File: src/rtl/layer_header_sequencer.sv
// Walks the per-layer header words in register memory, assembles each enabled layer's header and
// presents it over a valid/ready handshake, while arbitrating host writes against the live layer.
module layer_header_sequencer #(
  parameter int unsigned DATA_WIDTH      = 16,
  parameter int unsigned WORDS_PER_LAYER = 4,
  parameter int unsigned NUM_LAYERS      = 8,
  localparam int unsigned DEPTH = WORDS_PER_LAYER * NUM_LAYERS,
  localparam int unsigned AW    = $clog2(DEPTH),
  localparam int unsigned LW    = (NUM_LAYERS > 1) ? $clog2(NUM_LAYERS) : 1
) (
  input  logic                                  clk,
  input  logic                                  rst,
  input  logic                                  frame_start,
  output logic                                  busy,
  output logic                                  frame_done,
  input  logic                                  host_wr_req,
  input  logic [AW-1:0]                         host_wr_addr,
  input  logic [DATA_WIDTH-1:0]                 host_wr_data,
  output logic                                  host_wr_ack,
  output logic                                  mem_write_en,
  output logic [AW-1:0]                         mem_rw_addr,
  output logic [DATA_WIDTH-1:0]                 mem_write_data,
  output logic [AW-1:0]                         mem_read_addr,
  input  logic [DATA_WIDTH-1:0]                 mem_read_data,
  output logic                                  hdr_valid,
  input  logic                                  hdr_ready,
  output logic [DATA_WIDTH*WORDS_PER_LAYER-1:0] hdr_data,
  output logic [LW-1:0]                         hdr_layer
);

  localparam int unsigned WW = (WORDS_PER_LAYER > 1) ? $clog2(WORDS_PER_LAYER) : 1;
  localparam int unsigned HW = DATA_WIDTH * WORDS_PER_LAYER;

  localparam logic [1:0] StIdle    = 2'd0;
  localparam logic [1:0] StFetch   = 2'd1;
  localparam logic [1:0] StPresent = 2'd2;
  localparam logic [1:0] StDone    = 2'd3;

  logic [1:0]    state_q, state_d;
  logic [LW-1:0] layer_q, layer_d;
  logic [WW-1:0] word_q, word_d;
  logic [HW-1:0] hdr_q, hdr_d;
  logic          last_word, last_layer, layer_en, blocked;
  logic [AW-1:0] wr_layer;

  assign last_word  = (word_q == WW'(WORDS_PER_LAYER - 1));
  assign last_layer = (layer_q == LW'(NUM_LAYERS - 1));
  // With a single word per layer the enable bit is still on the read bus, not yet in a slot.
  assign layer_en   = (WORDS_PER_LAYER == 1) ? mem_read_data[0] : hdr_q[0];

  always_comb begin
    state_d = state_q;
    layer_d = layer_q;
    word_d  = word_q;
    hdr_d   = hdr_q;
    unique case (state_q)
      StIdle: begin
        if (frame_start) begin
          layer_d = '0;
          word_d  = '0;
          state_d = StFetch;
        end
      end
      StFetch: begin
        hdr_d[word_q*DATA_WIDTH +: DATA_WIDTH] = mem_read_data;
        if (!last_word) begin
          word_d = word_q + 1'b1;
        end else if (layer_en) begin
          state_d = StPresent;
        end else if (!last_layer) begin
          layer_d = layer_q + 1'b1;
          word_d  = '0;
        end else begin
          state_d = StDone;
        end
      end
      StPresent: begin
        if (hdr_ready) begin
          if (!last_layer) begin
            layer_d = layer_q + 1'b1;
            word_d  = '0;
            state_d = StFetch;
          end else begin
            state_d = StDone;
          end
        end
      end
      StDone:  state_d = StIdle;
      default: state_d = StIdle;
    endcase
  end

  always_ff @(posedge clk) begin
    if (rst) begin
      state_q <= StIdle;
      layer_q <= '0;
      word_q  <= '0;
      hdr_q   <= '0;
    end else begin
      state_q <= state_d;
      layer_q <= layer_d;
      word_q  <= word_d;
      hdr_q   <= hdr_d;
    end
  end

  assign busy       = (state_q != StIdle);
  assign frame_done = (state_q == StDone);
  assign hdr_valid  = (state_q == StPresent);
  assign hdr_data   = hdr_q;
  assign hdr_layer  = layer_q;

  assign mem_read_addr = (state_q == StFetch) ?
                         AW'(layer_q) * AW'(WORDS_PER_LAYER) + AW'(word_q) : '0;

  // Host writes may not touch the layer currently being fetched or presented.
  assign wr_layer       = host_wr_addr / AW'(WORDS_PER_LAYER);
  assign blocked        = ((state_q == StFetch) || (state_q == StPresent)) &&
                          (wr_layer == AW'(layer_q));
  assign host_wr_ack    = host_wr_req && !blocked;
  assign mem_write_en   = host_wr_ack;
  assign mem_rw_addr    = host_wr_addr;
  assign mem_write_data = host_wr_data;

endmodule

File: config.mk
export PLATFORM = ihp-sg13g2
export DESIGN_NAME = layer_header_sequencer
export DESIGN_NICKNAME = d
export VERILOG_FILES = /design/src/rtl/layer_header_sequencer.sv
export SDC_FILE = /design/constraint.sdc
export NUM_CORES = 1
export LEC_CHECK = 0
export ABC_AREA = 0
export BUFFER_PORTS_ARGS = -buffer_cell sg13g2_buf_2
export CAP_MARGIN = 5
export CORE_MARGIN = 24
export CORE_UTILIZATION = 51
export DETAILED_ROUTE_END_ITERATION = 10
export PLACE_DENSITY = 0.82
export SYNTH_ARGS = -nofsm -noshare
export SYNTH_HDL_FRONTEND = slang
export SYNTH_SLANG_ARGS = --single-unit
File: constraint.sdc
create_clock -name clk -period 1.3 [get_ports clk]
set_input_delay 0.195 -clock clk [delete_from_list [all_inputs] [get_ports clk]]
set_output_delay 0.195 -clock clk [all_outputs]
set_load 0.1 [all_outputs]
==> impl_metrics.ini, run 1 <==
[setup_path]
cp-end-kind = output pin
cp_common_cell = nor2b_2
reg2reg_depth = 7
rrSetupSlack_ns = 0.06
cp_data_required_time_ns = 1.11
cp_slowest_cell = dfrbpq_2
arrival_ns = 1.16
r2r_start = state_q[0]
path_cells = nor2b_2 -> buf_2 -> o21ai_1 -> nor3_2 -> nor2b_2 -> buf_16
cp_top_family = simple AND/OR/NAND/NOR gates
crit_path_max_incr_delay_ns = 0.20
start_kind = flip-flop
cp_max_fo = 3
critPathKind = flip-flop to output pin
critPathBufInv = 2
worstReg2RegEnd = hdr_data[29]

[clock_network]
holdBufCountCts = 0
numCtsBuffers = 17
cts_sinks = 71
cts_root_buf = buf_4
clk_pin_slew_ns = 0.03
cts_tree = done
insertion_delay_ns = 0.33
htree_levels = 4
cts_buffer_depth = 2

[sta]
drv_slew = 0
hold_viol = 0
fin_skew_ns = 0.00435
hold_slack_ns = 0.0608
timing.fmax_ghz = 0.736
setup_ws_ns = -0.0587
tightest_slew_ns = 0.241
drv_fanout = 1
fin_crit_sh_pct = 105
rsz0062_at_grt = true
slew_headroom_pct = 90.4
finalCriticalPeriod_ns = 1.36
finalSetupViolCount = 2

[layout]
final_cells = 585
nets = 620
diodes = 0
areaGrowthSynthToFinish_pct = 31.6
drive_above_1_share_pct = 32.1

[synthesis]
synth-seq-cells = 71
synthSimpleGateAreaFrac_pct = 22.3
synth.avg_cell_area_um2 = 16.3
synth_warnings = 1
synthMuxAreaShare_pct = 0.287
netlist_instances = 387
netlist.area_leader.share_pct = 55.0
synth_common_cells = 115 x nand2_1, 71 x dfrbpq_1, 52 x a21oi_1
synth_xor_xnor_area_share_pct = 0.688
synth_compound_area_share_pct = 14.5
synth_comb_area_leader = simple AND/OR/NAND/NOR gates
synth_area_leaders = dfrbpq_1 55%, nand2_1 13%, a21oi_1 7.5%, a21oi_2 4.6%, buf_1 4.0%
yosysMostFrequentCell = nand2_1
yosys.cell_types.count = 31
synth_area_mm2 = 0.00633
synth_seq_area_share_pct = 55.0
yosys.area.top_type = dfrbpq_1
synthFlopType = dfrbpq_1

[status]
outcome = finished with violations
violations = max-fanout violations, negative setup slack

[min_path]
min_from = rst
hold_class = input port to flip-flop
whs_endpoint = word_q[0]
min_delay_path_depth = 2

[drt]
drc = 0
routedWlPerCell_um = 25.8
via_per_inst = 5.28
first_iter_violations = 212
drtAntennaViolNets = 0
firstDrtPassIters = 4
drt_wl_total_mm = 15.1
vias = 3087

[floorplan]
core_mm2 = 0.0118
floorplan.initialDensity_pct = 53.7
die_h_um = 159
fp.dieArea_mm2 = 0.0254
die_w_um = 159
rows = 28
io_pins = 140
n_tap_cell = 0

[flow_run]
drv_cap = 0

[power]
p_per_area_mw_per_mm2 = 604
ir_drop_mv = 16.6
power_leakage_nw = 268

[grt]
overflow = 0
first_global_vias = 3260
globalRoutemetal4Util_pct = 0.0526
metal3_usage_pct = 12.8
antenna_found_initial = 0
grt_max_degree = 17
grtUsagemetal2_pct = 19.9
grt_pass1_wl_mm = 22.8
grt_use_total_pct = 8.00
top_usage_layer = Metal2

[placement]
gp_congestion = 0.580
port_buffers = 103
dpl.hpwl_mm = 12.2
dp.cells = 552
stage by stage:
step	worst slack (ns)	power, mW	utilization, %	setup TNS [ns]	instance area, um2
floorplan	-0.188	3.48	-	-0.213	6890
global placement	0.204	3.49	65.4	0	7700
detailed placement	0.115	3.50	65.5	0	7720
finish	-0.0587	5.03	70.6	-0.117	8330
CTS	-0.0747	5.05	69.9	-0.149	8240
global route	-0.137	5.18	70.6	-0.327	8330
state kept, by name, summed over array words and instances, names as in the netlist:
name and count:
hdr_data 64, state_q 2, hdr_layer 3, word_q 2
routing by layer:
metal / up-vias / wire length (um)
Metal4: 4 / 478
Metal1: 1609 / -
Metal3: 86 / 6730
Metal2: 1388 / 7860
Metal5: - / 4
report_power, final:
part	internal, mW	switching, mW
registers	3.01	0.0197
logic	0.114	0.342
clock network	0.947	0.595
cell families (layout without fill, tap and decap cells):
family,count (synthesis),after routing
simple gates,172,172
compound gates,88,88
flops,71,71
buf+inv,51,179
xor+xnor,3,3
other cells,1,71
mux,1,1
worst max path at each step:
| stage | start | to | slack [ns] | depth (start not counted) |
|---|---|---|---|---|
| 3_3_place_gp | word_q[0] | hdr_data[55] | 0.20 | 5 |
| 6_report | state_q[0] | host_wr_ack | -0.06 | 6 |
| 4_1_cts | state_q[0] | host_wr_ack | -0.07 | 6 |
| 2_1_floorplan | state_q[1] | mem_write_en | -0.19 | 6 |
| 5_1_grt | state_q[0] | host_wr_ack | -0.14 | 6 |
| 3_5_place_dp | state_q[0] | hdr_data[29] | 0.11 | 6 |
layout make-up:
cell class	count	area, um2
inverter	6	32.7
timing repair buffer	147	1450
multi-input combinational	264	2400
tie	71	515
fill	552	3460
clock buffer	17	392
sequential	71	3490
clock inverter	9	49.0
timing repair:
action,CTS,global route
setup buffers,4,3
endpoints found under the setup margin,7,15
pin swaps,1,3
cloned,0,0
gates resized for setup,11,10
placed cells by master (no fill, tap or decap), drive strengths merged, types with 2 or more instances in the layout:
cell type / instances
buf: 164
nand2: 135
a21oi: 72
tiehi: 71
dfrbpq: 71
inv: 15
o21ai: 13
nor2: 8
and2: 7
nor2b: 6
nand2b: 5
nand3: 3
nor3: 3
or2: 2
xor2: 2
a22oi: 2
Power figures use the tool's default switching activity.
==> run 2: changes to the inputs <==
Settings changed: RECOVER_POWER set to 25.
==> impl_metrics.ini, run 2 (same netlist as run 1, synthesis figures left out) <==
[sta]
finalSetupViolCount = 2
rsz0062_at_grt = true
setup_ws_ns = -0.0542
finalCriticalPeriod_ns = 1.35
drv_fanout = 1
hold_slack_ns = 0.0641
fin_crit_sh_pct = 104
timing.fmax_ghz = 0.738
hold_viol = 0
fin_setup_tns_ns = -0.108
tightest_slew_ns = 0.439
drv_slew = 0
slew_headroom_pct = 82.5
fin_skew_ns = 0.00416

[layout]
diodes = 0
drive_above_1_share_pct = 28.7
stdcell_area_mm2 = 0.00829
final_common_cell = nand2_1
final_util_pct = 70.3
nets = 620
areaGrowthSynthToFinish_pct = 31.0
final_cell_mix = 115 x nand2_1, 85 x buf_2, 71 x tiehi, 66 x dfrbpq_1, 53 x buf_1
largest_register_ffs = 64

[power]
ir_drop_mv = 16.6
power_leakage_nw = 267
p_per_area_mw_per_mm2 = 606

[drt]
drtAntennaViolNets = 0
first_iter_violations = 203
via_per_inst = 5.24
drc = 0
vias = 3068
firstDrtPassIters = 4
drt_wl_total_mm = 15.0
routedWlPerCell_um = 25.6

[grt]
antenna_found_initial = 0
overflow = 0
first_global_vias = 3260
grt_use_total_pct = 8.00
grt_pass1_wl_mm = 22.8
grt_max_degree = 17

[setup_path]
critPathBufInv = 2
cp_top_family = simple AND/OR/NAND/NOR gates
critPathKind = flip-flop to output pin
cp_common_cell = nor2b_2
path_cells = nor2b_2 -> buf_2 -> o21ai_1 -> nor3_2 -> nor2b_2 -> buf_16
cp-end-kind = output pin
cp_data_required_time_ns = 1.11
crit_path_max_incr_delay_ns = 0.20
cp_slowest_cell = dfrbpq_2
arrival_ns = 1.16
start_kind = flip-flop
cp_max_fo = 3

[clock_network]
insertion_delay_ns = 0.33
cts_root_buf = buf_4
numCtsBuffers = 17
clk_pin_slew_ns = 0.03
htree_levels = 4
cts_buffer_depth = 2
cts_tree = done
cts_sinks = 71

[status]
outcome = finished with violations
violations = max-fanout violations, negative setup slack

[floorplan]
fp.dieArea_mm2 = 0.0254
floorplan.initialDensity_pct = 53.7
rows = 28
die_w_um = 159
die_h_um = 159
io_pins = 140
n_tap_cell = 0
core_mm2 = 0.0118

[placement]
dpl.hpwl_mm = 12.2
post_dp_cell_area_mm2 = 0.00772
port_buffers = 103
gp_congestion = 0.580

[min_path]
hold_class = input port to flip-flop

[flow_run]
drv_cap = 0
[run 2: cell types whose count changed in the layout (fill, tap and decap cells not counted)]
cell / delta
buf_2: -20
buf_1: +20
[run 2: layer usage]
layer,up-vias,routed length (um),global-route usage [%],part of all wire (%)
Metal5,-,36,0,0.24
Metal4,5,560,0.0526,3.7
Metal3,91,6660,12.8,44
Metal2,1363,7750,19.9,52
Metal1,1609,-,-,-
[run 2: worst reg2reg max path, stage delays in order (launching register included)]
cell and delay, ns:
dfrbpq_2 0.20, nor2b_2 0.12, buf_2 0.12, and2_2 0.15, nor2b_2 0.18, buf_2 0.20
nand2_2 0.08, a21oi_2 0.07
[run 2: layout make-up]
type	count	area (um2)
fillers	563	3500
tie cells	71	515
clock inverters	9	49.0
repair buffers	147	1410
multi-input cells	264	2400
inverters	6	32.7
clock buffers	17	392
flip-flops and latches	71	3490
[run 2: stage by stage]
| stage | setup slack, ns | power, mW | instances |
|---|---|---|---|
| after floorplan | -0.188 | 3.48 | 457 |
| after global placement | 0.204 | 3.49 | 550 |
| after detailed placement | 0.115 | 3.50 | 552 |
| after CTS | -0.0747 | 5.05 | 582 |
| after global routing | -0.137 | 5.18 | 585 |
| final | -0.0542 | 5.02 | 585 |
[run 2: final timing paths]
path	startpoint	end	slack [ns]	depth (start not counted)
max	state_q[0]	host_wr_ack	-0.05	6
min	rst	word_q[0]	0.06	2
max reg2reg	state_q[0]	hdr_data[29]	0.06	7
min reg2reg	hdr_data[32]	hdr_data[32]	0.30	2
[run 2: where the power goes]
part	internal [mW]	switching (mW)
combinational	0.110	0.340
sequential	3.01	0.0194
clock	0.946	0.594
[run 2: timing repair]
item | in CTS | in global routing
pin swaps | 1 | 3
setup buffers | 4 | 3
setup endpoints to repair | 7 | 15
resized for setup | 11 | 10
gates cloned | 0 | 0
hold buffers | 0 | 0
==> run 3: changes to the inputs <==
Clock period 1.3 ns to 1.4 ns, I/O delays scaled along.
==> impl_metrics.ini, run 3 (same netlist as run 1, synthesis figures left out) <==
[status]
outcome = finished with violations
violations = max-fanout violations

[power]
power_leakage_nw = 268
p_comb_share_pct = 8.8
power_mw = 4.73
p_switching_mw = 0.903
clkPwrFrac_pct = 31.7
seqPwrFrac_pct = 59.6
ir_drop_mv = 8.61
swShare_pct = 19.1
power.internal_mw = 3.82
p_per_area_mw_per_mm2 = 575

[sta]
fin_setup_tns_ns = 0
fin_crit_sh_pct = 95.0
finalSetupViolCount = 0
drv_fanout = 1
hold_viol = 0
tightest_slew_ns = 0.440
rsz0062_at_grt = true
finalCriticalPeriod_ns = 1.33
fin_skew_ns = 0.00542
slew_headroom_pct = 82.4
drv_slew = 0
timing.fmax_ghz = 0.752

[placement]
gp_congestion = 0.595
dp.cells = 553
post_dp_cell_area_mm2 = 0.00765
dpl.hpwl_mm = 12.2
port_buffers = 103

[clock_network]
clk_pin_slew_ns = 0.03
cts_root_buf = buf_4
holdBufCountCts = 0
insertion_delay_ns = 0.33
numCtsBuffers = 17
cts_sinks = 71
cts_buffer_depth = 2
htree_levels = 4
cts_tree = done

[drt]
first_iter_violations = 198
drtAntennaViolNets = 0
drt_wl_total_mm = 15.0
drt-metal2-wl_mm = 7.96
drc = 0
via_per_inst = 5.30
vias = 3132
metal3_wirelength_mm = 6.54
routedWlPerCell_um = 25.4
firstDrtPassIters = 4
dr_wl_metal4_um = 468

[setup_path]
cp_max_fo = 5
arrival_ns = 1.12
cp-end-kind = output pin
rrSetupSlack_ns = 0.15
start_kind = flip-flop
worstReg2RegEnd = hdr_data[24]
crit_start = state_q[0]
critPathKind = flip-flop to output pin
cp_data_required_time_ns = 1.19
r2r_start = state_q[0]
reg2reg_depth = 7

[layout]
largest_register_ffs = 64
diodes = 0
stdcell_area_mm2 = 0.00822
final_cell_mix = 115 x nand2_1, 77 x buf_2, 71 x tiehi, 68 x buf_1, 66 x dfrbpq_1
nets = 620
final_util_pct = 69.8
drive_above_1_share_pct = 26.7
areaGrowthSynthToFinish_pct = 29.9
final_cells = 591
final_common_cell = nand2_1

[grt]
grt_use_total_pct = 8.09
grt_pass1_wl_mm = 23.0
antenna_found_initial = 0
grt_max_degree = 17
overflow = 0
first_global_vias = 3255

[min_path]
hold_class = input port to flip-flop
min_from = rst
min_delay_path_depth = 2
whs_endpoint = hdr_layer[2]

[floorplan]
io_pins = 140
n_tap_cell = 0
die_h_um = 159
floorplan.initialDensity_pct = 53.7
die_w_um = 159
rows = 28
fp.dieArea_mm2 = 0.0254
core_mm2 = 0.0118

[flow_run]
drv_cap = 0
[run 3: changes by cell type in the layout (fill, tap and decap cells not counted)]
| cell | before | now |
|---|---|---|
| buf_16 | 2 | 0 |
| buf_4 | 1 | 5 |
| buf_2 | 85 | 77 |
| and2_1 | 4 | 5 |
| buf_8 | 23 | 20 |
| and2_2 | 3 | 2 |
| buf_1 | 53 | 68 |
[run 3: what timing repair did]
action | in CTS | in global routing
pin swaps | 0 | 1
hold endpoints to repair | 0 | 0
endpoints found under the setup margin | 2 | 5
setup buffers | 0 | 6
gates resized for setup | 4 | 11
[run 3: area by class of cell]
class / count / area, um2
Clock buffer: 23 / 435
Clock inverter: 9 / 49.0
Fill cell: 578 / 3570
Inverter: 6 / 32.7
Multi-Input combinational cell: 264 / 2400
Sequential cell: 71 / 3490
Tie cell: 71 / 515
Timing Repair Buffer: 147 / 1300
[run 3: worst max-delay path by stage]
stage,endpoint,slack (ns)
floorplan,mem_write_en,-0.10
global placement,word_q[0],0.28
detailed placement,hdr_data[55],0.20
CTS,host_wr_ack,0.002
global route,mem_write_en,-0.04
finish,host_wr_ack,0.07
[run 3: critical path: stages, from the launching register on]
cell      delay (ns)
dfrbpq_2        0.20
nor2b_2         0.09
buf_8           0.08
o21ai_1         0.13
nor3_2          0.06
nor2b_2         0.09
buf_8           0.13
[run 3: layer usage]
metal	track usage [%]	share of wire [%]
Metal5	0	0.30
Metal4	0.175	3.1
Metal3	12.5	44
Metal2	20.6	53
[run 3: per-stage QoR]
stage          hold WS, ns  setup slack (ns)
4_1_cts             0.0413           0.00233
2_1_floorplan        0.309            -0.103
6_report            0.0519            0.0703
3_5_place_dp         0.291             0.200
5_1_grt             0.0471           -0.0428
3_3_place_gp         0.285             0.285
[run 3: power groups by stage]
stage | Clock [mW] | Combinational, mW | Sequential, mW
floorplan | 0 | 0.270 | 2.96
global placement | 0 | 0.392 | 2.84
global route | 1.63 | 0.444 | 2.82
detailed placement | 0 | 0.398 | 2.84
finish | 1.50 | 0.416 | 2.81
CTS | 1.52 | 0.402 | 2.81
